[src/rtl/pulse_stretch.sv]
// pulse_stretch
// Turns one-clock event strobes into a level that stays high for a
// programmable number of cycles. Pulses that arrive during a stretch can
// either extend it or be dropped, and dropped pulses are counted. After each
// stretch an optional forced-low gap keeps the output low.
//
// Parameters:
//   LEN_W      - width of the runtime stretch length
//   RETRIGGER  - 1: a pulse during HOLD reloads the count; 0: it is dropped
//   GAP_CYCLES - forced-low cycles after each stretch (0 = no GAP state)
//   MISS_W     - width of the saturating dropped-pulse counter
//
// Ports:
//   clk        in   rising-edge clock
//   rst        in   synchronous active-high reset
//   pulse_in   in   event strobe; every high cycle is one trigger
//   len        in   stretch length L (0 treated as 1), sampled on accept/retrigger
//   clr_miss   in   synchronous clear of miss_count
//   level_out  out  stretched level (flop output)
//   busy       out  high in HOLD or GAP
//   done       out  one-cycle pulse at the end of a stretch
//   missed     out  one-cycle pulse for each dropped trigger
//   miss_count out  saturating count of dropped triggers
//   state_dbg  out  current FSM state (0 IDLE, 1 HOLD, 2 GAP)

module pulse_stretch #(
  parameter int LEN_W      = 8,
  parameter int RETRIGGER  = 0,
  parameter int GAP_CYCLES = 2,
  parameter int MISS_W     = 8
) (
  input  logic              clk,
  input  logic              rst,
  input  logic              pulse_in,
  input  logic [LEN_W-1:0]  len,
  input  logic              clr_miss,
  output logic              level_out,
  output logic              busy,
  output logic              done,
  output logic              missed,
  output logic [MISS_W-1:0] miss_count,
  output logic [1:0]        state_dbg
);

  typedef enum logic [1:0] {
    S_IDLE = 2'd0,
    S_HOLD = 2'd1,
    S_GAP  = 2'd2
  } state_e;

  // Gap counter holds GAP_CYCLES-1 down to 0; keep it at least one bit wide.
  localparam int GCNT_W = (GAP_CYCLES > 2) ? $clog2(GAP_CYCLES) : 1;
  localparam logic [GCNT_W-1:0] GAP_LOAD = GCNT_W'((GAP_CYCLES > 0) ? GAP_CYCLES - 1 : 0);
  localparam logic [MISS_W-1:0] MISS_MAX = '1;

  state_e              state_q, state_d;
  logic [LEN_W-1:0]    cnt_q, cnt_d;
  logic [GCNT_W-1:0]   gcnt_q, gcnt_d;
  logic                level_q, level_d;
  logic                busy_q, busy_d;
  logic                done_q, done_d;
  logic                missed_q, missed_d;
  logic [MISS_W-1:0]   miss_q, miss_d;

  logic [LEN_W-1:0]    len_load;
  logic                finish;
  logic                drop;

  // cnt counts remaining HOLD cycles after the current one, so L cycles
  // of level need a load of L-1; len=0 behaves like len=1.
  assign len_load = (len == '0) ? '0 : len - LEN_W'(1);

  // State register
  always_ff @(posedge clk) begin
    if (rst) begin
      state_q  <= S_IDLE;
      cnt_q    <= '0;
      gcnt_q   <= '0;
      level_q  <= 1'b0;
      busy_q   <= 1'b0;
      done_q   <= 1'b0;
      missed_q <= 1'b0;
      miss_q   <= '0;
    end else begin
      state_q  <= state_d;
      cnt_q    <= cnt_d;
      gcnt_q   <= gcnt_d;
      level_q  <= level_d;
      busy_q   <= busy_d;
      done_q   <= done_d;
      missed_q <= missed_d;
      miss_q   <= miss_d;
    end
  end

  // Next-state logic
  always_comb begin
    state_d = state_q;
    cnt_d   = cnt_q;
    gcnt_d  = gcnt_q;
    finish  = 1'b0;
    drop    = 1'b0;
    unique case (state_q)
      S_IDLE: begin
        if (pulse_in) begin
          state_d = S_HOLD;
          cnt_d   = len_load;
        end
      end
      S_HOLD: begin
        if (pulse_in && (RETRIGGER != 0)) begin
          // Retrigger wins even on the final cycle; no done for this stretch.
          cnt_d = len_load;
        end else begin
          // Without retrigger a pulse is dropped but the countdown proceeds,
          // so done and missed may coincide on the final cycle.
          drop = pulse_in;
          if (cnt_q != '0) begin
            cnt_d = cnt_q - LEN_W'(1);
          end else begin
            finish = 1'b1;
            if (GAP_CYCLES > 0) begin
              state_d = S_GAP;
              gcnt_d  = GAP_LOAD;
            end else begin
              state_d = S_IDLE;
            end
          end
        end
      end
      S_GAP: begin
        drop = pulse_in;
        if (gcnt_q == '0) begin
          state_d = S_IDLE;
        end else begin
          gcnt_d = gcnt_q - GCNT_W'(1);
        end
      end
      default: begin
        state_d = S_IDLE;
      end
    endcase
  end

  // Output logic: next values of the registered outputs
  always_comb begin
    level_d  = (state_d == S_HOLD);
    busy_d   = (state_d != S_IDLE);
    done_d   = finish;
    missed_d = drop;
    miss_d   = miss_q;
    if (clr_miss) begin
      // A drop in the clearing cycle is kept rather than lost.
      miss_d = drop ? MISS_W'(1) : '0;
    end else if (drop && (miss_q != MISS_MAX)) begin
      miss_d = miss_q + MISS_W'(1);
    end
  end

  assign level_out  = level_q;
  assign busy       = busy_q;
  assign done       = done_q;
  assign missed     = missed_q;
  assign miss_count = miss_q;
  assign state_dbg  = state_q;

endmodule
[config.mk]
export PLATFORM = ihp-sg13g2
export DESIGN_NAME = pulse_stretch
export DESIGN_NICKNAME = d
export VERILOG_FILES = /design/src/rtl/pulse_stretch.sv
export SDC_FILE = /design/constraint.sdc
export NUM_CORES = 1
export LEC_CHECK = 0
export BUFFER_PORTS_ARGS = -buffer_cell sg13g2_buf_2
export CORE_MARGIN = 20
export CORE_UTILIZATION = 30
export DETAILED_ROUTE_END_ITERATION = 8
export GPL_TIMING_DRIVEN = 0
export PLACE_DENSITY = 0.61
export SYNTH_ARGS = -nofsm -noshare
export SYNTH_HDL_FRONTEND = slang
export SYNTH_SLANG_ARGS = --single-unit
[constraint.sdc]
create_clock -name clk -period 1.1 [get_ports clk]
set_input_delay 0.165 -clock clk [delete_from_list [all_inputs] [get_ports clk]]
set_output_delay 0.165 -clock clk [all_outputs]
set_load 0.01 [all_outputs]
==> impl_results.md <==
* Max-fanout violation count at 0
* Final ANT Viol Nets at 0
* CTS tree: built
* Kind of end point of the critical path: flop
* Synth Register Bits at 22
* Fin Clk Skew at 0.00714 ns
* Cell Area, Synth at around 0.0024 mm²
* Clock Tree Buf Depth at 2
* Worst Setup Path Type: flop to flop
* Post-Place Cells at ~210
* Die Ht at roughly 130 µm
* Hold-fix buffers, CTS at 0
* Max cap viols at 0
* Post-synthesis compound-gate area fraction at 13.9%
* Num CTS Buffers at 5
* Nets at 238
* Sequential element share of the synthesized area at 44.0%
* Pre-antenna DRT Iters at 6
* Initial core utilization at 31.4%
* Unrepaired setup endpoints after global routing: yes
* Clock transition at the registers of the reported paths at 0.05 ns
* Largest net degree at the start of global routing at 9
* P per Cell Area at 655 mW/mm²
* Die Span X at 130 µm
* Syn Inst Count at 158
* CP cell instances: buf_8 > xor2_1 > nand4_1 > buf_2 > nor2_2 > nand2_2 > mux2_1
* Initial drt markers at 42
* Ant diodes at 0
* Top cells by area, synth: dfrbpq_1 44%, a21oi_1 6.3%, nor2_1 5.9%
* Multiplexer share of the synthesized area at 3.04%
* RD Place Congestion at 0.509
* Critical Path RT at ~1.2 ns
* H-tree depth at 2
* CP max FO at 6
* Syn avg cell area at 15.5 µm²
* Initial antenna violation count at 0
* Global-route wire length before repair at between 7000 and 8000 µm
* Final slew viol count at 0
* Crit path arrival time at 1.15 ns
* Simple-gate area share of the yosys netlist at 30.1%
* R2R setup slack at 0.02 ns
* VDD IR max at 7430 µV
* Post-synth top flop: dfrbpq_1
* Slowest stage delay, CP at about 0.21 ns
* Post-synth top cells: 22 x dfrbpq_1, 20 x nor2_1, 17 x a21oi_1
* WL per Instance at 19.7 µm
* Layout area overhead at 25.2%
* Count of different cell masters after synthesis at 35
* DRC at 0
* Status: complete, no violations
* Max-slew headroom at 89.4%
* Final Hold Viols at 0
* Detailed Route WL at 4450 µm
* Post-synthesis xor/xnor area fraction at about 3.0%
* Root buf cell: buf_4
* Period minus WS final at around 1.1 ns
* HP Class: primary input to flop
* Cell with the most instances after synthesis: dfrbpq_1
* Worst slack, placed at -0.223 ns
* Via count at 1213
* Period utilisation layout at 97.8%
* Port-buffer cells at 24
* Dpl hpwl at 3290 µm
* Yosys warns at 1
* Largest area contributor in the netlist: dfrbpq_1
* CP Buf/Inv Count at 2
* Pleak at 304 nW
* Setup violators final at 0
* Via/cell ratio at 5.37
* Worst Setup Start Kind: flop
* # rows at 23
* Io pins at 26
* Layout Cells excl Fill at about 230
* Die area at roughly 0.017 mm²
* GR Overflow Total at 0
* Synth top area share at 44.0%
* Worst setup margin at 0.0242 ns
* Vias in the first global route at ~1300
* Tap cells at 0
* Total track usage at 3.72%
* Worst slew pin tran at 0.265 ns
* Slowest CP cell: dfrbpq_2
* Clock sinks at 22
* Max Freq at 0.930 GHz
* CP delay by family, top: simple AND/OR/NAND/NOR gates
* Worst-Skew Late Latency at 0.20 ns
* Core area at 0.00780 mm²
* Share of cells above drive strength 1 at 23.5%
* Largest family of logic cells by synthesized area: simple AND/OR/NAND/NOR gates
## kinds of logic (layout without fill, tap and decap cells)
group	count (synthesis)	in the layout
simple gates	77	77
compound gates	35	35
xor+xnor	5	5
buf+inv	14	61
other cells	1	22
mux	4	4
flops	22	22
## timing repair
action | CTS | global route
setup buffers | 9 | 7
pin swaps | 7 | 10
hold endpoints to repair | 0 | 0
gates resized for setup | 6 | 7
endpoints found under the setup margin | 18 | 12
## layer usage
| metal | up-vias | routed length, µm | track usage (%) |
|---|---|---|---|
| Metal2 | 527 | 2370 | 9.26 |
| Metal4 | 0 | 26 | 0 |
| Metal1 | 682 | - | - |
| Metal3 | 4 | 2060 | 6.03 |
| Metal5 | - | 0 | 0 |
## state kept, by name (all words and copies together), names as in the netlist
name	cells
busy	1
cnt_q	8
gcnt_q	1
state_dbg	1
level_out	1
missed	1
done	1
miss_count	8
## cell usage in the layout, fill, tap and decap left out, drive strengths merged
| cell type | instances |
|---|---|
| and2 | 4 |
| and3 | 3 |
| inv | 9 |
| a22oi | 4 |
| nand3 | 5 |
| xor2 | 2 |
| o21ai | 10 |
| tiehi | 22 |
| or2 | 4 |
| nor4 | 6 |
| or3 | 2 |
| nor2b | 6 |
| a21o | 3 |
| or4 | 2 |
| dfrbpq | 22 |
| a221oi | 1 |
| nand4 | 2 |
| xnor2 | 3 |
| mux2 | 4 |
| nand3b | 3 |
| a21oi | 17 |
| buf | 52 |
| nor3 | 7 |
| nor2 | 21 |
| nand2 | 7 |
| nand2b | 5 |
## path summary, 6_finish.rpt
kind            startpoint            end  cells after the start
max              level_out  miss_count[4]                      7
min                    rst       cnt_q[3]                      2
max reg2reg      level_out  miss_count[4]                      7
min reg2reg  miss_count[1]  miss_count[1]                      2
## power breakdown
| group | switching [W] | total (W) | internal [W] |
|---|---|---|---|
| logic | 0.000215 | 0.000426 | 0.000211 |
| clock network | 0.000182 | 0.000355 | 0.000173 |
| registers | 0.0000476 | 0.00123 | 0.00118 |
## worst register-to-register path, stage by stage (launching register included)
cell,delay (ns)
dfrbpq_2,0.21
buf_8,0.08
xor2_1,0.12
nand4_1,0.16
buf_2,0.13
nor2_2,0.07
nand2_2,0.07
mux2_1,0.13
## area by class of cell
class / instances / area [µm²]
multi-input combinational: 121 / 1260
sequential: 22 / 1080
timing repair buffer: 41 / 363
clock buffer: 5 / 72.6
fill: 519 / 4740
clock inverter: 2 / 10.9
buffer: 6 / 76.2
tie: 22 / 160
inverter: 7 / 38.1
## per-stage QoR
stage / hold WS [ns] / util, % / cell area, µm² / TNS, ns / total power [W]
floorplan: 0.286 / - / 2600 / 0 / 0.00152
global placement: 0.299 / 36.1 / 2820 / -0.194 / 0.00163
detailed placement: 0.307 / 36.4 / 2840 / -1.68 / 0.00163
CTS: 0.125 / 38.4 / 3000 / 0 / 0.00201
global route: 0.124 / 39.3 / 3060 / -0.232 / 0.00211
finish: 0.130 / 39.3 / 3060 / 0 / 0.00201
Power figures use the tool's default switching activity.
